File: src/rtl/proj_extender_stream_if.sv
// Bundles the job, fetch, fragment and output-beat handshakes of proj_extender_stream.
// Latency: none, wires only.
// Backpressure: carries in_ready, fetch_ready and out_ready between the block and its neighbours.
interface proj_extender_stream_if #(
    parameter int INDICES_COUNT = 4,
    parameter int INDICE_LEN    = 5,
    parameter int FRAG_LEN      = 16,
    parameter int FRAG_PART     = 4
);
    localparam int PARTS = FRAG_LEN / FRAG_PART;
    localparam int SIDX  = INDICE_LEN + 1;
    localparam int KW    = (INDICES_COUNT > 1) ? $clog2(INDICES_COUNT) : 1;
    localparam int PW    = (PARTS > 1) ? $clog2(PARTS) : 1;

    // job input
    logic                                in_valid;
    logic                                in_ready;
    logic [INDICES_COUNT*INDICE_LEN-1:0] in_kmer_indices;
    logic                                in_reverse;

    // fragment request to sequence memory
    logic                                fetch_valid;
    logic                                fetch_ready;
    logic signed [SIDX-1:0]              fetch_index;

    // fragment returned by sequence memory
    logic                                frag_valid;
    logic [FRAG_LEN-1:0]                 in_fragment;

    // output beats
    logic                                out_valid;
    logic                                out_ready;
    logic [FRAG_PART-1:0]                out_gfm;
    logic [KW-1:0]                       out_kmer_id;
    logic [PW-1:0]                       out_part_id;
    logic                                out_last;
    logic                                busy;

    // block side
    modport master (
        input  in_valid, in_kmer_indices, in_reverse,
        input  fetch_ready, frag_valid, in_fragment, out_ready,
        output in_ready, fetch_valid, fetch_index,
        output out_valid, out_gfm, out_kmer_id, out_part_id, out_last, busy
    );

    // environment side
    modport slave (
        output in_valid, in_kmer_indices, in_reverse,
        output fetch_ready, frag_valid, in_fragment, out_ready,
        input  in_ready, fetch_valid, fetch_index,
        input  out_valid, out_gfm, out_kmer_id, out_part_id, out_last, busy
    );
endinterface

File: src/rtl/proj_extender_stream.sv
// Expands each k-mer index of a job into a masked FRAG_LEN-bit window from sequence memory, streamed as FRAG_PART-bit beats.
// Latency: fetch request 1 cycle after job accept; first beat 1 cycle after fragment capture; back-to-back beats when unstalled.
// Backpressure: no new job while busy; fetch request and output beat hold stable until fetch_ready / out_ready.
module proj_extender_stream #(
    parameter int KMER_LEN      = 4,
    parameter int BASE_LEN      = 2,
    parameter int FRAG_LEN      = 16,
    parameter int FRAG_PART     = 4,
    parameter int INDICES_COUNT = 4,
    parameter int INDICE_LEN    = 5,
    parameter int SEQ_LEN       = 32
) (
    input  logic                    clk,
    input  logic                    rst,
    proj_extender_stream_if.master  bus
);
    localparam int EXT   = (FRAG_LEN - KMER_LEN * BASE_LEN) / 2;
    localparam int PARTS = FRAG_LEN / FRAG_PART;
    localparam int SIDX  = INDICE_LEN + 1;
    localparam int KW    = (INDICES_COUNT > 1) ? $clog2(INDICES_COUNT) : 1;
    localparam int PW    = (PARTS > 1) ? $clog2(PARTS) : 1;

    typedef enum logic [1:0] {
        S_IDLE,
        S_FETCH,
        S_WAIT,
        S_EMIT
    } state_t;

    state_t                              state_q;
    state_t                              state_d;

    logic [INDICES_COUNT*INDICE_LEN-1:0] idx_q;
    logic                                rev_q;
    logic [KW-1:0]                       k_q;
    logic [PW-1:0]                       p_q;
    logic [FRAG_LEN-1:0]                 frag_q;

    logic [INDICE_LEN-1:0]               cur_idx;
    logic signed [SIDX-1:0]              win_start;
    logic [FRAG_LEN-1:0]                 frag_masked;
    logic [PW-1:0]                       part_sel;
    logic                                last_part;
    logic                                last_k;
    logic                                job_acc;

    logic                                in_ready_c;
    logic                                fetch_valid_c;
    logic signed [SIDX-1:0]              fetch_index_c;
    logic                                out_valid_c;
    logic [FRAG_PART-1:0]                out_gfm_c;
    logic [KW-1:0]                       out_kmer_id_c;
    logic [PW-1:0]                       out_part_id_c;
    logic                                out_last_c;
    logic                                busy_c;

    // Window start is signed because indices near the sequence head push it below zero.
    assign cur_idx   = idx_q[k_q*INDICE_LEN +: INDICE_LEN];
    assign win_start = $signed({1'b0, cur_idx}) - $signed(SIDX'(EXT));

    // Reverse mode walks the parts from the top; part_id always names the natural part.
    assign part_sel  = rev_q ? (PW'(PARTS - 1) - p_q) : p_q;
    assign last_part = (p_q == PW'(PARTS - 1));
    assign last_k    = (k_q == KW'(INDICES_COUNT - 1));
    assign job_acc   = bus.in_valid && in_ready_c;

    // Clear fragment bits whose sequence position lies before 0 or at/after SEQ_LEN.
    always_comb begin
        int pos;
        pos         = 0;
        frag_masked = bus.in_fragment;
        for (int i = 0; i < FRAG_LEN; i++) begin
            pos = int'(win_start) + i;
            if (pos < 0 || pos >= SEQ_LEN) begin
                frag_masked[i] = 1'b0;
            end
        end
    end

    // State register; reset aborts any job in flight.
    always_ff @(posedge clk or posedge rst) begin
        if (rst) begin
            state_q <= S_IDLE;
        end else begin
            state_q <= state_d;
        end
    end

    // Next state and handshake outputs; every output is zero outside the state that owns it.
    always_comb begin
        state_d       = state_q;
        in_ready_c    = 1'b0;
        fetch_valid_c = 1'b0;
        fetch_index_c = '0;
        out_valid_c   = 1'b0;
        out_gfm_c     = '0;
        out_kmer_id_c = '0;
        out_part_id_c = '0;
        out_last_c    = 1'b0;
        busy_c        = (state_q != S_IDLE);
        unique case (state_q)
            S_IDLE: begin
                in_ready_c = !rst;
                if (bus.in_valid && !rst) begin
                    state_d = S_FETCH;
                end
            end
            S_FETCH: begin
                fetch_valid_c = 1'b1;
                fetch_index_c = win_start;
                if (bus.fetch_ready) begin
                    state_d = S_WAIT;
                end
            end
            S_WAIT: begin
                if (bus.frag_valid) begin
                    state_d = S_EMIT;
                end
            end
            S_EMIT: begin
                out_valid_c   = 1'b1;
                out_gfm_c     = frag_q[part_sel*FRAG_PART +: FRAG_PART];
                out_kmer_id_c = k_q;
                out_part_id_c = part_sel;
                out_last_c    = last_part && last_k;
                if (bus.out_ready && last_part) begin
                    state_d = last_k ? S_IDLE : S_FETCH;
                end
            end
            default: begin
                state_d = S_IDLE;
            end
        endcase
    end

    // Job registers: indices and order latched at accept, fragment at capture, counters on beats.
    always_ff @(posedge clk or posedge rst) begin
        if (rst) begin
            idx_q  <= '0;
            rev_q  <= 1'b0;
            k_q    <= '0;
            p_q    <= '0;
            frag_q <= '0;
        end else begin
            unique case (state_q)
                S_IDLE: begin
                    if (job_acc) begin
                        idx_q <= bus.in_kmer_indices;
                        rev_q <= bus.in_reverse;
                        k_q   <= '0;
                    end
                end
                S_WAIT: begin
                    if (bus.frag_valid) begin
                        frag_q <= frag_masked;
                        p_q    <= '0;
                    end
                end
                S_EMIT: begin
                    if (bus.out_ready) begin
                        if (!last_part) begin
                            p_q <= p_q + 1'b1;
                        end else if (!last_k) begin
                            k_q <= k_q + 1'b1;
                        end
                    end
                end
                default: begin
                end
            endcase
        end
    end

    assign bus.in_ready    = in_ready_c;
    assign bus.fetch_valid = fetch_valid_c;
    assign bus.fetch_index = fetch_index_c;
    assign bus.out_valid   = out_valid_c;
    assign bus.out_gfm     = out_gfm_c;
    assign bus.out_kmer_id = out_kmer_id_c;
    assign bus.out_part_id = out_part_id_c;
    assign bus.out_last    = out_last_c;
    assign bus.busy        = busy_c;

endmodule

File: src/flat_wrapper.sv
// flat-port wrapper written by rule: the top's interface ports become plain ports
module proj_extender_stream_flat 
#(
    parameter int KMER_LEN      = 4,
    parameter int BASE_LEN      = 2,
    parameter int FRAG_LEN      = 16,
    parameter int FRAG_PART     = 4,
    parameter int INDICES_COUNT = 4,
    parameter int INDICE_LEN    = 5,
    parameter int SEQ_LEN       = 32
)
  (clk, rst, bus_in_valid, bus_in_kmer_indices, bus_in_reverse, bus_fetch_ready, bus_frag_valid, bus_in_fragment, bus_out_ready, bus_in_ready, bus_fetch_valid, bus_fetch_index, bus_out_valid, bus_out_gfm, bus_out_kmer_id, bus_out_part_id, bus_out_last, bus_busy);
  proj_extender_stream_if #(.INDICES_COUNT(INDICES_COUNT), .INDICE_LEN(INDICE_LEN), .FRAG_LEN(FRAG_LEN), .FRAG_PART(FRAG_PART)) bus_i ();
  input  logic clk;
  input  logic rst;
  input wire logic [$bits(bus_i.in_valid)-1:0] bus_in_valid;
  input wire logic [$bits(bus_i.in_kmer_indices)-1:0] bus_in_kmer_indices;
  input wire logic [$bits(bus_i.in_reverse)-1:0] bus_in_reverse;
  input wire logic [$bits(bus_i.fetch_ready)-1:0] bus_fetch_ready;
  input wire logic [$bits(bus_i.frag_valid)-1:0] bus_frag_valid;
  input wire logic [$bits(bus_i.in_fragment)-1:0] bus_in_fragment;
  input wire logic [$bits(bus_i.out_ready)-1:0] bus_out_ready;
  output wire logic [$bits(bus_i.in_ready)-1:0] bus_in_ready;
  output wire logic [$bits(bus_i.fetch_valid)-1:0] bus_fetch_valid;
  output wire logic [$bits(bus_i.fetch_index)-1:0] bus_fetch_index;
  output wire logic [$bits(bus_i.out_valid)-1:0] bus_out_valid;
  output wire logic [$bits(bus_i.out_gfm)-1:0] bus_out_gfm;
  output wire logic [$bits(bus_i.out_kmer_id)-1:0] bus_out_kmer_id;
  output wire logic [$bits(bus_i.out_part_id)-1:0] bus_out_part_id;
  output wire logic [$bits(bus_i.out_last)-1:0] bus_out_last;
  output wire logic [$bits(bus_i.busy)-1:0] bus_busy;
  assign bus_i.in_valid = bus_in_valid;
  assign bus_i.in_kmer_indices = bus_in_kmer_indices;
  assign bus_i.in_reverse = bus_in_reverse;
  assign bus_i.fetch_ready = bus_fetch_ready;
  assign bus_i.frag_valid = bus_frag_valid;
  assign bus_i.in_fragment = bus_in_fragment;
  assign bus_i.out_ready = bus_out_ready;
  assign bus_in_ready = bus_i.in_ready;
  assign bus_fetch_valid = bus_i.fetch_valid;
  assign bus_fetch_index = bus_i.fetch_index;
  assign bus_out_valid = bus_i.out_valid;
  assign bus_out_gfm = bus_i.out_gfm;
  assign bus_out_kmer_id = bus_i.out_kmer_id;
  assign bus_out_part_id = bus_i.out_part_id;
  assign bus_out_last = bus_i.out_last;
  assign bus_busy = bus_i.busy;
  proj_extender_stream #(.KMER_LEN(KMER_LEN), .BASE_LEN(BASE_LEN), .FRAG_LEN(FRAG_LEN), .FRAG_PART(FRAG_PART), .INDICES_COUNT(INDICES_COUNT), .INDICE_LEN(INDICE_LEN), .SEQ_LEN(SEQ_LEN)) u_core (.clk(clk), .rst(rst), .bus(bus_i));
endmodule
File: config.mk
export PLATFORM = ihp-sg13g2
export DESIGN_NAME = proj_extender_stream_flat
export DESIGN_NICKNAME = d
export VERILOG_FILES = /design/src/rtl/proj_extender_stream_if.sv /design/src/rtl/proj_extender_stream.sv /design/src/flat_wrapper.sv
export SDC_FILE = /design/constraint.sdc
export NUM_CORES = 1
export LEC_CHECK = 0
export BUFFER_PORTS_ARGS = -buffer_cell sg13g2_buf_4
export CAP_MARGIN = 10
export CELL_PAD_IN_SITES_DETAIL_PLACEMENT = 1
export CELL_PAD_IN_SITES_GLOBAL_PLACEMENT = 2
export CORE_MARGIN = 22
export CORE_UTILIZATION = 40
export CTS_BUF_LIST = sg13g2_buf_8
export DETAILED_ROUTE_END_ITERATION = 7
export GPL_TIMING_DRIVEN = 0
export HOLD_SLACK_MARGIN = 0.02
export PLACE_DENSITY = 0.95
export RECOVER_POWER = 25
export SYNTH_ARGS = -nofsm -noshare
export SYNTH_HDL_FRONTEND = slang
export SYNTH_SLANG_ARGS = --single-unit
File: constraint.sdc
create_clock -name clk -period 2.4 [get_ports clk]
set_input_delay 0.36 -clock clk [delete_from_list [all_inputs] [get_ports clk]]
set_output_delay 0.36 -clock clk [all_outputs]
set_load 0.02 [all_outputs]
File: ihp-sg13g2_excerpts/config.mk
# Excerpt of ihp-sg13g2/config.mk
# The design's config.mk overrides what is set with ?=.
export DONT_USE_CELLS += \
sg13g2_lgcp_1 \
sg13g2_sighold \
sg13g2_slgcp_1 \
sg13g2_dfrbp_2
export IO_PLACER_V ?= Metal2
export IO_PLACER_H ?= Metal3
export MIN_ROUTING_LAYER    ?= Metal2
export MAX_ROUTING_LAYER    ?= Metal5
File: ihp-sg13g2_excerpts/tech.lef
# Excerpt of ihp-sg13g2/lef/sg13g2_tech.lef
LAYER Metal1
  TYPE ROUTING ;
  DIRECTION HORIZONTAL ;
  PITCH 0.42 ;
  WIDTH 0.16 ;
END Metal1
LAYER Metal2
  TYPE ROUTING ;
  DIRECTION VERTICAL ;
  PITCH 0.48 ;
  WIDTH 0.20 ;
END Metal2
LAYER Metal3
  TYPE ROUTING ;
  DIRECTION HORIZONTAL ;
  PITCH 0.42 ;
  WIDTH 0.20 ;
END Metal3
LAYER Metal4
  TYPE ROUTING ;
  DIRECTION VERTICAL ;
  PITCH 0.48 ;
  WIDTH 0.20 ;
END Metal4
LAYER Metal5
  TYPE ROUTING ;
  DIRECTION HORIZONTAL ;
  PITCH 0.42 ;
  WIDTH 0.20 ;
END Metal5
# Excerpt of ihp-sg13g2/lef/sg13g2_stdcell.lef
SITE CoreSite
  CLASS CORE ;
  SIZE 0.48 BY 3.78 ;
END CoreSite
File: ihp-sg13g2_excerpts/setRC.tcl
# Excerpt of ihp-sg13g2/setRC.tcl
# Resistance in kohm and capacitance in pF, per um of wire. Final timing uses extracted values instead.
set_layer_rc -layer Metal2 -resistance 2.53519E-03 -capacitance 1.69121E-04
set_layer_rc -layer Metal3 -resistance 1.54329E-03 -capacitance 1.82832E-04
set_layer_rc -layer Metal4 -resistance 6.31424E-04 -capacitance 1.66454E-04
set_layer_rc -layer Metal5 -resistance 6.84051E-04 -capacitance 8.57431E-05
set_wire_rc -signal -resistance 2.07259E-03 -capacitance 1.73072E-04
set_wire_rc -clock -resistance 2.48603E-03 -capacitance 1.44812E-04
File: ihp-sg13g2_excerpts/cells.lib
/* Parts of the Liberty data used for synthesis and timing (excerpt, values as in the source). It
   holds, for a selection of cell families, the type with the most instances after synthesis of the
   first run. Some cells of the worst setup path after layout of the first run are included. Delay
   tables are given for some arcs of that path, cut to the rows and columns near its slews and
   loads. Of an arc's conditions, only those that set its delay on the path are kept. Other cells,
   attributes and tables are omitted. */
/* ihp-sg13g2/lib/sg13g2_stdcell_typ_1p20V_25C.lib */
library (sg13g2_stdcell_typ_1p20V_25C) {
  delay_model : table_lookup;
  capacitive_load_unit (1,pf);
  leakage_power_unit : "1pW";
  time_unit : "1ns";
  voltage_unit : "1V";
  nom_temperature : 25;
  nom_voltage : 1.2;
  operating_conditions (sg13g2_stdcell_typ_1p20V_25C) {
    process : 1;
    temperature : 25;
    voltage : 1.2;
  }
  lu_table_template (TIMING_DELAY_7x7ds1) {
    variable_1 : input_net_transition;
    variable_2 : total_output_net_capacitance;
  }
  cell (sg13g2_buf_16) {
    area : 45.36;
    pin (X) {
      direction : "output";
      function : "A";
      timing () {
        related_pin : "A";
        timing_sense : positive_unate;
        timing_type : combinational;
        cell_rise (TIMING_DELAY_7x7ds1) {
          index_1 ("0.0186, 0.0966, 0.174");
          index_2 ("0.001, 0.3744, 0.624");
          values ( \
            "0.0559696, 0.129942, 0.174003", \
            "0.09361, 0.168776, 0.212744", \
            "0.118026, 0.195208, 0.238981" \
          );
        }
      }
    }
    pin (A) {
      direction : "input";
      capacitance : 0.0170499;
    }
  }
  cell (sg13g2_dfrbpq_1) {
    area : 48.9888;
    cell_leakage_power : 510.516;
    pin (Q) {
      direction : "output";
      function : "IQ";
      timing () {
        related_pin : "CLK";
        timing_sense : non_unate;
        timing_type : rising_edge;
        cell_rise (TIMING_DELAY_7x7ds1) {
          index_1 ("0.0186, 0.0966, 0.174");
          index_2 ("0.001, 0.0234");
          values ( \
            "0.156312, 0.221556", \
            "0.193883, 0.259702", \
            "0.219552, 0.28525" \
          );
        }
      }
    }
    pin (CLK) {
      direction : "input";
      capacitance : 0.00276968;
    }
    pin (D) {
      direction : "input";
      capacitance : 0.00141962;
    }
    pin (RESET_B) {
      direction : "input";
      capacitance : 0.00508666;
    }
    ff (IQ,IQN) {
      clear : "RESET_B'";
      clocked_on : "CLK";
      next_state : "D";
    }
  }
  cell (sg13g2_mux2_1) {
    area : 18.144;
    cell_leakage_power : 246.339;
    pin (X) {
      direction : "output";
      function : "(!S*A0)+(S*A1)";
    }
    pin (A0) {
      direction : "input";
      capacitance : 0.00278055;
    }
    pin (A1) {
      direction : "input";
      capacitance : 0.00288461;
    }
    pin (S) {
      direction : "input";
      capacitance : 0.00505031;
    }
  }
  cell (sg13g2_mux4_1) {
    area : 38.1024;
    pin (X) {
      direction : "output";
      function : "(A0*(!S0*!S1))+(A1*(S0*!S1))+(A2*(!S0*S1))+(A3*(S0*S1))";
      timing () {
        related_pin : "S0";
        timing_sense : negative_unate;
        timing_type : combinational;
        when : "(A2 * !A3 * S1)";
        cell_fall (TIMING_DELAY_7x7ds1) {
          index_1 ("0.174, 0.3294");
          index_2 ("0.001, 0.0234, 0.039");
          values ( \
            "0.259685, 0.3404, 0.380296", \
            "0.296848, 0.377372, 0.417106" \
          );
        }
      }
    }
    pin (A0) {
      direction : "input";
      capacitance : 0.0027824;
    }
    pin (A1) {
      direction : "input";
      capacitance : 0.00275974;
    }
    pin (A2) {
      direction : "input";
      capacitance : 0.00278105;
    }
    pin (A3) {
      direction : "input";
      capacitance : 0.00284281;
    }
    pin (S0) {
      direction : "input";
      capacitance : 0.00824878;
    }
    pin (S1) {
      direction : "input";
      capacitance : 0.00501805;
    }
  }
  cell (sg13g2_nor2_1) {
    area : 7.2576;
    pin (Y) {
      direction : "output";
      function : "!(A+B)";
      timing () {
        related_pin : "A";
        timing_sense : negative_unate;
        timing_type : combinational;
        cell_rise (TIMING_DELAY_7x7ds1) {
          index_1 ("0.0186, 0.0966");
          index_2 ("0.001, 0.0234");
          values ( \
            "0.0419479, 0.172917", \
            "0.0656106, 0.20404" \
          );
        }
      }
    }
    pin (A) {
      direction : "input";
      capacitance : 0.00304068;
    }
    pin (B) {
      direction : "input";
      capacitance : 0.00291906;
    }
  }
  cell (sg13g2_o21ai_1) {
    area : 9.072;
    cell_leakage_power : 126.64;
    pin (Y) {
      direction : "output";
      function : "!((A1+A2)*B1)";
    }
    pin (A1) {
      direction : "input";
      capacitance : 0.00337155;
    }
    pin (A2) {
      direction : "input";
      capacitance : 0.0033406;
    }
    pin (B1) {
      direction : "input";
      capacitance : 0.00320963;
    }
  }
  cell (sg13g2_or3_1) {
    area : 12.7008;
    pin (X) {
      direction : "output";
      function : "(A+B+C)";
      timing () {
        related_pin : "B";
        timing_sense : positive_unate;
        timing_type : combinational;
        cell_fall (TIMING_DELAY_7x7ds1) {
          index_1 ("0.0186, 0.0966, 0.174");
          index_2 ("0.001, 0.0234");
          values ( \
            "0.128107, 0.203094", \
            "0.156272, 0.231527", \
            "0.177169, 0.254006" \
          );
        }
      }
    }
    pin (A) {
      direction : "input";
      capacitance : 0.00259423;
    }
    pin (B) {
      direction : "input";
      capacitance : 0.00252763;
    }
    pin (C) {
      direction : "input";
      capacitance : 0.00240308;
    }
  }
}
# == The excerpt's cells in the synthesized netlist of the first run ==
# synth_cells_by_type
lib_cell,count,area_um2
dfrbpq_1,43,2106.5
o21ai_1,27,244.9
mux2_1,26,471.7
nor2_1,16,116.1
mux4_1,5,190.5
buf_16,2,90.7
or3_1,2,25.4
types not in the excerpt (21),111,997.6
all cells,232,4243.5

# == Cell delays on the worst setup path of the routed design of the first run ==
# Loads are pin plus wire capacitance. Wire resistance can move a delay away from a plain table lookup.
# layout_path_start
path_type,flip-flop to output port
launch_clock_arrival_ns,0.1738
# layout_arcs
lib_cell,pins,edge_in_out,input_wire_delay_ns,in_slew_ns,fanout,load_cap_pF,arc_delay_ns
dfrbpq_1,CLK -> Q,rise -> rise,0.0000,0.0287,1,0.0189,0.2132
buf_16,A -> X,rise -> rise,0.0002,0.0843,2,0.0086,0.0892
buf_1,A -> X,rise -> rise,0.0001,0.0194,8,0.0630,0.2252
mux4_1,S0 -> X,rise -> fall,0.0010,0.2604,1,0.0062,0.2991
buf_4,A -> X,fall -> fall,0.0001,0.0507,2,0.0080,0.0828
buf_1,A -> X,fall -> fall,0.0000,0.0224,8,0.0376,0.1409
or3_1,B -> X,fall -> fall,0.0004,0.1214,1,0.0041,0.1736
buf_4,A -> X,fall -> fall,0.0000,0.0376,6,0.0429,0.1004
nor2_1,A -> Y,fall -> rise,0.0002,0.0464,1,0.0101,0.1044
buf_4,A -> X,rise -> rise,0.0002,0.1214,1,0.0229,0.1402
# layout_path_end
arrival_time_ns,1.7453
required_time_ns,2.0400
path_slack_ns,0.2947

==> results by group, run 1 <==
Run status
  • Outcome: finished clean

Placed design
  • Port bufs: 61
  • Detailed placer's ending HPWL: 8170 um
  • Placer congestion estimate: 0.534
  • DP Area: 5270 um2

Floorplan
  • Die W: 147 um
  • Io pins: 62
  • Core area: 10500 um2
  • Initial Util: 40.5%
  • Die extent in y: 147 um
  • Cell row count: 27
  • Full die area: 21600 um2
  • TAP cells: 0

Global route
  • Vias in the first global route: 2204
  • Pin count of the biggest net entering global routing: 9
  • Global-route wire length before repair: 15300 um
  • Antenna violations before repair: 0
  • GRT Overall Usage: 6.46%
  • GRT overflow: 0

Synth
  • Synth Register Bits: 43
  • Synth top area cells: dfrbpq_1 (50%), mux2_1 (11%), o21ai_1 (5.8%)
  • Largest family of logic cells by synthesized area: multiplexers
  • Top post-synthesis cells by count: dfrbpq_1 (43), o21ai_1 (27), mux2_1 (26), nand2_1 (24)
  • Post-synthesis simple-gate area fraction: 13.8%
  • Post-synthesis xor/xnor area fraction: 0.684%
  • Post-synth net total: 275
  • Top FF cell, synth: dfrbpq_1
  • Mapped cell area: 4240 um2
  • Multiplexer share of the synthesized area: 15.6%
  • Post-synth top area cell: dfrbpq_1
  • Mapped Avg Cell Area: 18.3 um2
  • Synth cell types: 28
  • Warnings from Yosys: 1
  • Mapped Cells: 232
  • Seq/Total Area, Yosys: 49.6%
  • Most frequent cell after synthesis: dfrbpq_1
  • Post-synthesis compound-gate area fraction: 12.8%
  • Synth top area share: 49.6%

Clocking
  • CTS tree: built
  • Clock Latency Late Sink: 180 ps
  • Total clock sinks: 43
  • Clk root buf: buf_8
  • Clock Path Buffers: 2
  • Depth of the CTS H-tree: 3
  • Clock transition at path regs: 30 ps
  • Cts repair resizes: 0
  • CTS Buf Count: 9
  • # hold bufs at CTS: 0
  • # Post-CTS Setup Buffers: 0

Critical path
  • Startpoint Class: flop
  • Crit Path Class: reg -> out
  • CP arrival: 1750 ps
  • CP endpoint kind: primary output
  • RR Endpoint: u_core.frag_q[7]
  • FF-to-FF path depth: 8
  • Reg-to-reg critical path startpoint: u_core.k_q[0]
  • Critical Path RT: 2040 ps
  • Setup slack, reg-to-reg: 730 ps
  • Crit path max fanout: 8

Hold path
  • Type of the worst min-delay path: reg -> reg
  • Hold path start: u_core.frag_q[10]
  • Hold endpoint: u_core.frag_q[10]
  • Hold-critical path depth: 2

Route
  • Max Used Layer: Metal4
  • Drt pass-1 iters: 4
  • Vias/cell: 5.92
  • Metal4 wirelength from detailed routing: 62 um
  • First DRT Iteration DRCs: 108
  • DRC Markers: 0
  • Post-route ant nets: 0
  • Vias: 1936
  • Metal3 WL: 4260 um
  • WL final: 9880 um
  • Metal2 wire length: 5560 um
  • Drt wl/cell: 30.2 um

Timing
  • # setup viols final: 0
  • Min Tclk post-route: 2110 ps
  • RSZ-0062 raised after global routing: false
  • Max-slew violations: 0
  • Post-Route Skew: 3.43 ps
  • Final Hold Fails: 0
  • Setup TNS: 0 ps
  • Max transition margin: 88.2%
  • Highest clock rate: 475 MHz
  • Least-Margin Pin Slew: 295 ps
  • Max-fanout violation count: 0
  • Final period util: 87.7%

Final layout
  • Layout cell share with drive strength beyond 1: 25.4%
  • Post-route cell area: 5510 um2
  • Number of fill cells: 697
  • Antenna Cells: 0
  • Nets: 367
  • Synthesis-to-finish area growth: 29.8%

Power
  • Maximum vdd drop: 4.20 mV
  • PD cells: 630 nW/um2
  • Leakage: 322 nW

Job
  • Max Cap Violations: 0
how the worst max path moves through the flow:
| stage | start | to |
|---|---|---|
| floorplan | u_core.k_q[0] | bus_fetch_index[4] |
| global placement | rst | u_core.frag_q[14] |
| detailed placement | u_core.k_q[0] | bus_fetch_index[5] |
| CTS | u_core.k_q[0] | bus_fetch_index[5] |
| global route | u_core.k_q[0] | bus_fetch_index[5] |
| finish | u_core.k_q[0] | bus_fetch_index[5] |
worst max-delay path, stage by stage (launching register included):
cell and delay (ps):
dfrbpq_1 210, buf_16 90, buf_1 230, mux4_1 300, buf_4 80, buf_1 140
or3_1 170, buf_4 100, nor2_1 100, buf_4 140
routing by layer:
metal | GRT usage, % | vias up
Metal1 | - | 1036
Metal2 | 16.6 | 889
Metal3 | 9.99 | 11
Metal4 | 0 | 0
Metal5 | 0 | -
through the flow:
step	util (%)	cells	hold WS (ps)	power [W]	setup WS, ps
after floorplan	-	232	262	0.00247	1060
after global placement	48.9	293	274	0.00293	722
after detailed placement	50.3	313	277	0.00302	455
after CTS	52.6	327	286	0.00350	253
after global routing	52.5	327	309	0.00367	172
final	52.5	327	288	0.00347	295
layout by cell type (no fill, tap or decap), drive strengths merged:
master	instances
nand2	24
xnor2	1
a221oi	2
a22oi	9
or3	2
inv	20
dfrbpq	43
nor2b	5
a21o	2
nand3	9
o21ai	27
buf	105
a21oi	16
nand2b	3
and4	2
mux4	5
mux2	26
or2	2
xor2	1
nand4	1
nor2	17
and2	5
where the power goes:
group / internal [W] / total (W) / switching, W
Sequential: 0.00142 / 0.00154 / 0.000121
Clock: 0.000282 / 0.000482 / 0.000200
Combinational: 0.000710 / 0.00145 / 0.000739
Total: 0.00241 / 0.00347 / 0.00106
cells by family (layout without fill, tap and decap cells):
family / Yosys count / in the layout
AND/OR/NAND/NOR: 70 / 70
multiplexers: 31 / 31
XOR/XNOR: 2 / 2
buffers and inverters: 30 / 125
AO/OA/AOI/OAI: 56 / 56
flip-flops: 43 / 43
flip-flops by register name, indices dropped and copies added (netlist names):
register and cells:
u_core.idx_q 20, u_core.state_q 2, u_core.p_q 2, u_core.rev_q 1, u_core.frag_q 16, u_core.k_q 2
final cells by class:
type                       instances  area (um2)  area share [%]
sequential                        43        2110            38.3
buffer                            15         234            4.25
multi-input combinational        159        1820            33.0
clock inverter                     5        27.2           0.494
inverter                          15        83.5            1.52
timing repair buffer              81        1020            18.6
clock buffer                       9         212            3.86
Note: power is estimated with default switching activity, not from simulation.
==> run 2: changes to the inputs <==
Settings changed: CORE_MARGIN 22 to 35.
==> run 2 against run 1 <==
  * Sequential power about the same
  * Clock power decreased by 1%
  * First-iteration DRC count decreased by 19%
  * Largest power group unchanged
==> results by group, run 2 (synthesis gave the netlist of run 1 again) <==
Power
  • Maximum vdd drop: 4.55 mV (+8.2%)
  • Total power: 0.00346 W (-0.22%)
  • PD cells: 629 nW/um2 (-0.22%)
  • Leakage: 298 nW (-7.3%)

Timing
  • Final Hold Fails: 0 (unchanged)
  • Highest clock rate: 486 MHz (+2.4%)
  • Least-Margin Pin Slew: 293 ps (-1.84 ps)
  • Max-slew violations: 0 (unchanged)
  • Max-fanout violation count: 0 (unchanged)
  • Setup TNS: 0 ps (unchanged)
  • # setup viols final: 0 (unchanged)
  • Final WS setup: 344 ps (+48.9 ps)
  • RSZ-0062 raised after global routing: false
  • Final period util: 85.7% (-2.0 points)
  • Max transition margin: 88.3% (about the same)
  • Hold Worst Slack: 289 ps (+0.666 ps)
  • Min Tclk post-route: 2060 ps (-48.9 ps)
  • Post-Route Skew: 1.21 ps (-2.22 ps)

Floorplan
  • Io pins: 62 (unchanged)
  • Die W: 173 um (+18%)
  • Cell row count: 26 (-3.7%)
  • Full die area: 29900 um2 (+39%)
  • Initial Util: 42.0% (+1.6 points)
  • TAP cells: 0 (unchanged)
  • Die extent in y: 173 um (+18%)
  • Core area: 10100 um2 (-3.7%)

Route
  • First DRT Iteration DRCs: 88 (-19%)
  • WL final: 10400 um (+5.6%)
  • Vias/cell: 6.03 (+1.8%)
  • DRC Markers: 0 (unchanged)
  • Drt wl/cell: 31.9 um (+5.6%)
  • Vias: 1971 (+1.8%)
  • Drt pass-1 iters: 4 (unchanged)
  • Post-route ant nets: 0 (unchanged)

Clocking
  • CTS Buf Count: 9 (unchanged)
  • Total clock sinks: 43 (unchanged)
  • Clk root buf: buf_8
  • Clock transition at path regs: 30 ps (about the same)
  • # hold bufs at CTS: 0 (unchanged)
  • Clock Latency Late Sink: 180 ps (about the same)
  • # Post-CTS Setup Buffers: 0 (unchanged)
  • Clock Path Buffers: 2 (unchanged)
  • Depth of the CTS H-tree: 3 (unchanged)
  • CTS tree: built
  • Cts repair resizes: 0 (unchanged)

Placed design
  • Placer congestion estimate: 0.519 (-2.8%)
  • Pre-CTS WS: 514 ps (+58.6 ps)
  • Port bufs: 61 (unchanged)
  • Placed insts: 313 (unchanged)
  • Detailed placer's ending HPWL: 8750 um (+7.1%)

Global route
  • Vias in the first global route: 2185 (-0.86%)
  • Global-route wire length before repair: 15800 um (+2.8%)
  • GRT Overall Usage: 4.71% (-1.7 points)
  • GRT overflow: 0 (unchanged)
  • Antenna violations before repair: 0 (unchanged)
  • Pin count of the biggest net entering global routing: 9 (unchanged)

Run status
  • Outcome: finished clean

Final layout
  • Max FFs per register: 20 (unchanged)
  • Most frequent cells in the layout: buf_4 (66), dfrbpq_1 (43), o21ai_1 (27)
  • Antenna Cells: 0 (unchanged)
  • Most common cell after layout, fill and taps aside: buf_4
  • Nets: 367 (unchanged)
  • Finished Layout Cells: 327 (unchanged)
  • Regs by FF count: u_core.idx_q (20), u_core.frag_q (16)
  • Synthesis-to-finish area growth: 29.8% (unchanged)
  • Layout cell share with drive strength beyond 1: 25.4% (unchanged)
  • Largest Register: u_core.idx_q

Critical path
  • CP endpoint kind: primary output
  • Crit Path Class: reg -> out
  • Startpoint Class: flop
  • Critical Path RT: 2040 ps (about the same)
  • Crit path max fanout: 8 (unchanged)
  • CP arrival: 1700 ps (-50 ps)

Job
  • Max Cap Violations: 0 (unchanged)

Hold path
  • Type of the worst min-delay path: reg -> reg
## run 2: cell counts in the layout (fill, tap and decap cells not counted)
Identical to the previous run, type by type.
## run 2: metrics by stage
step,util [%],cell area (um2)
floorplan,-,4240
global placement,50.8,5130
detailed placement,52.2,5270
CTS,54.6,5510
global route,54.5,5510
finish,54.5,5510
## run 2: routing by layer
metal | track usage [%] | vias up | share of wire [%] | routed length (um)
Metal3 | 7.53 | 23 | 44 | 4640
Metal5 | 0 | - | 0 | 0
Metal4 | 0 | 0 | 0.85 | 89
Metal1 | - | 1037 | - | -
Metal2 | 11.7 | 911 | 55 | 5710
## run 2: where the power goes
group          total, W  internal, W  switching (W)
Combinational   0.00145     0.000710       0.000742
Clock          0.000476     0.000282       0.000194
Sequential      0.00154      0.00142       0.000116
## run 2: final timing paths
kind,from,to,slack (ps),cells past startpoint
hold reg to reg,u_core.frag_q[14],u_core.frag_q[14],290,2
setup / recovery,u_core.k_q[0],bus_fetch_index[4],340,9
hold / removal,u_core.frag_q[14],u_core.frag_q[14],290,2
max in group asynchronous,rst,u_core.frag_q[2],1200,5
setup reg to reg,u_core.k_q[0],u_core.frag_q[5],740,8
min in group asynchronous,rst,u_core.p_q[0],580,3
## run 2: area by class of cell
cell class              instances  area [um2]
multi-input cells             159        1820
clock inverters                 5        27.2
repair buffers                 81        1020
plain buffers                  15         234
fillers                       667        4590
inverters                      15        83.5
flip-flops and latches         43        2110
clock buffers                   9         212
## run 2: critical path, cell delays in order (launching register included)
cell      delay (ps)
dfrbpq_1         210
buf_16            90
buf_1            220
mux4_1           300
buf_4             90
buf_1            140
or3_1            170
buf_4            100
a21oi_1           70
buf_4            130
==> run 3: changes to the inputs <==
Settings changed: GPL_TIMING_DRIVEN 0 to 1.
==> run 3 against run 2 <==
  * Die area is the same
  * Non-clock buffer count decreased by 15
  * Worst hold slack gained 4.3 ps
  * Clock skew is 1.3 ps higher
  * Clock power is essentially flat
  * Routed wire length decreased by 1.6%
  * Core utilization decreased by 2.3 points
  * Via count shrank 2.7%
  * Sequential share of layout area rose by 1.7 points
  * Count of clock-buffer cells in the layout is the same
  * Final cell count is 4.6% lower
  * Critical path depth fell by 4
  * Critical endpoint unchanged
  * Largest cell class unchanged
  * Highest routed layer unchanged
==> results by group, run 3 (synthesis gave the netlist of run 1 again) <==
Floorplan
  • Core area: 10100 um2 (unchanged)
  • Initial Util: 42.0% (unchanged)
  • Full die area: 29900 um2 (unchanged)
  • Die extent in y: 173 um (unchanged)
  • Io pins: 62 (unchanged)
  • TAP cells: 0 (unchanged)
  • Cell row count: 26 (unchanged)
  • Die W: 173 um (unchanged)

Route
  • First DRT Iteration DRCs: 109 (+24%)
  • Post-route ant nets: 0 (unchanged)
  • Drt wl/cell: 32.9 um (+3.1%)
  • WL final: 10300 um (-1.6%)
  • Metal3 WL: 4540 um (-2.1%)
  • DRC Markers: 0 (unchanged)
  • Vias: 1918 (-2.7%)
  • Drt pass-1 iters: 4 (unchanged)
  • Metal4 wirelength from detailed routing: 99 um (+11%)
  • Vias/cell: 6.15 (+2.0%)
  • Metal2 wire length: 5630 um (-1.3%)

Placed design
  • Pre-CTS WS: 774 ps (+260 ps)
  • Placed insts: 298 (-4.8%)
  • Placer congestion estimate: 0.523 (+0.85%)
  • Detailed placer's ending HPWL: 8410 um (-3.8%)
  • Port bufs: 61 (unchanged)

Critical path
  • Crit path max fanout: 6 (-2)
  • Critical Path End: bus_fetch_index[4]
  • Crit path launch: u_core.k_q[1]
  • FF-to-FF path depth: 7 (-1)
  • Crit Path Class: reg -> out
  • Reg-to-reg critical path startpoint: u_core.state_q[0]
  • CP arrival: 1450 ps (-250 ps)
  • Startpoint Class: flop
  • RR Endpoint: u_core.idx_q[19]
  • Setup slack, reg-to-reg: 970 ps (+230 ps)
  • CP endpoint kind: primary output
  • Critical Path RT: 2040 ps (about the same)

Global route
  • Pin count of the biggest net entering global routing: 9 (unchanged)
  • GRT overflow: 0 (unchanged)
  • Antenna violations before repair: 0 (unchanged)
  • Global-route wire length before repair: 15500 um (-1.9%)
  • Vias in the first global route: 2142 (-2.0%)
  • GRT Overall Usage: 4.65% (-0.054 points)

Final layout
  • Most frequent cells in the layout: buf_4 (60), dfrbpq_1 (43), o21ai_1 (27)
  • Regs by FF count: u_core.idx_q (20), u_core.frag_q (16)
  • Largest Register: u_core.idx_q
  • Nets: 352 (-4.1%)
  • Most common cell after layout, fill and taps aside: buf_4
  • Antenna Cells: 0 (unchanged)
  • Layout cell share with drive strength beyond 1: 23.1% (-2.3 points)
  • Max FFs per register: 20 (unchanged)
  • Finished Layout Cells: 312 (-4.6%)
  • Synthesis-to-finish area growth: 24.2%

Timing
  • Final Hold Fails: 0 (unchanged)
  • Highest clock rate: 552 MHz (+13%)
  • # setup viols final: 0 (unchanged)
  • RSZ-0062 raised after global routing: false
  • Post-Route Skew: 2.50 ps (+1.29 ps)
  • Least-Margin Pin Slew: 251 ps (-41.8 ps)
  • Setup TNS: 0 ps (unchanged)
  • Max-fanout violation count: 0 (unchanged)
  • Max-slew violations: 0 (unchanged)
  • Max transition margin: 90.0% (+1.7 points)
  • Final WS setup: 588 ps (+244 ps)
  • Min Tclk post-route: 1810 ps (-244 ps)
  • Final period util: 75.5% (-10 points)

Clocking
  • # Post-CTS Setup Buffers: 0 (unchanged)
  • Clk root buf: buf_8
  • Cts repair resizes: 0 (unchanged)
  • Total clock sinks: 43 (unchanged)
  • # hold bufs at CTS: 0 (unchanged)
  • CTS Buf Count: 9 (unchanged)
  • Depth of the CTS H-tree: 3 (unchanged)
  • Clock Latency Late Sink: 180 ps (about the same)
  • Clock transition at path regs: 30 ps (about the same)
  • Clock Path Buffers: 2 (unchanged)
  • CTS tree: built

Power
  • Total power: 0.00334 W (-3.6%)
  • Maximum vdd drop: 8.07 mV (+77%)
  • PD cells: 633 nW/um2 (+0.65%)
  • Leakage: 311 nW (+4.4%)

Hold path
  • Hold-critical path depth: 2 (unchanged)
  • Type of the worst min-delay path: reg -> reg

Run status
  • Outcome: finished clean

Job
  • Max Cap Violations: 0 (unchanged)
## run 3: how the worst min path moves through the flow
stage	startpoint	to	slack [ps]
2_1_floorplan	u_core.frag_q[3]	u_core.frag_q[3]	260
3_3_place_gp	u_core.frag_q[3]	u_core.frag_q[3]	270
3_5_place_dp	u_core.frag_q[9]	u_core.frag_q[9]	280
4_1_cts	u_core.frag_q[3]	u_core.frag_q[3]	290
5_1_grt	u_core.frag_q[3]	u_core.frag_q[3]	310
6_report	u_core.frag_q[7]	u_core.frag_q[7]	290
## run 3: final cells by class
type / instances / area, um2
fillers: 669 / 4820
flip-flops and latches: 43 / 2110
multi-input cells: 159 / 1820
repair buffers: 81 / 1020
clock buffers: 9 / 212
inverters: 15 / 83.5
clock inverters: 5 / 27.2
## run 3: metrics by stage
step | instance area [um2] | hold slack, ps | util, %
3_5_place_dp | 5040 | 283 | 49.9
4_1_cts | 5280 | 293 | 52.3
6_report | 5270 | 293 | 52.2
3_3_place_gp | 5040 | 272 | 49.9
2_1_floorplan | 4240 | 262 | -
5_1_grt | 5270 | 311 | 52.2
## run 3: worst max-delay path, cell delays in order, from the launching register on
cell and delay [ps]:
dfrbpq_1 230, buf_1 220, mux4_1 360, or3_1 250, a21oi_1 100, buf_4 130
## run 3: power by group
| group | internal [W] | switching, W |
|---|---|---|
| registers | 0.00142 | 0.000144 |
| clock network | 0.000282 | 0.000191 |
| logic | 0.000612 | 0.000689 |
| total | 0.00231 | 0.00102 |
## run 3: metal layers
layer | part of all wire [%] | track usage [%] | vias to the layer above
Metal4 | 0.96 | 0 | 0
Metal2 | 55 | 11.7 | 880
Metal5 | 0 | 0 | -
Metal1 | - | - | 1014
Metal3 | 44 | 7.36 | 24
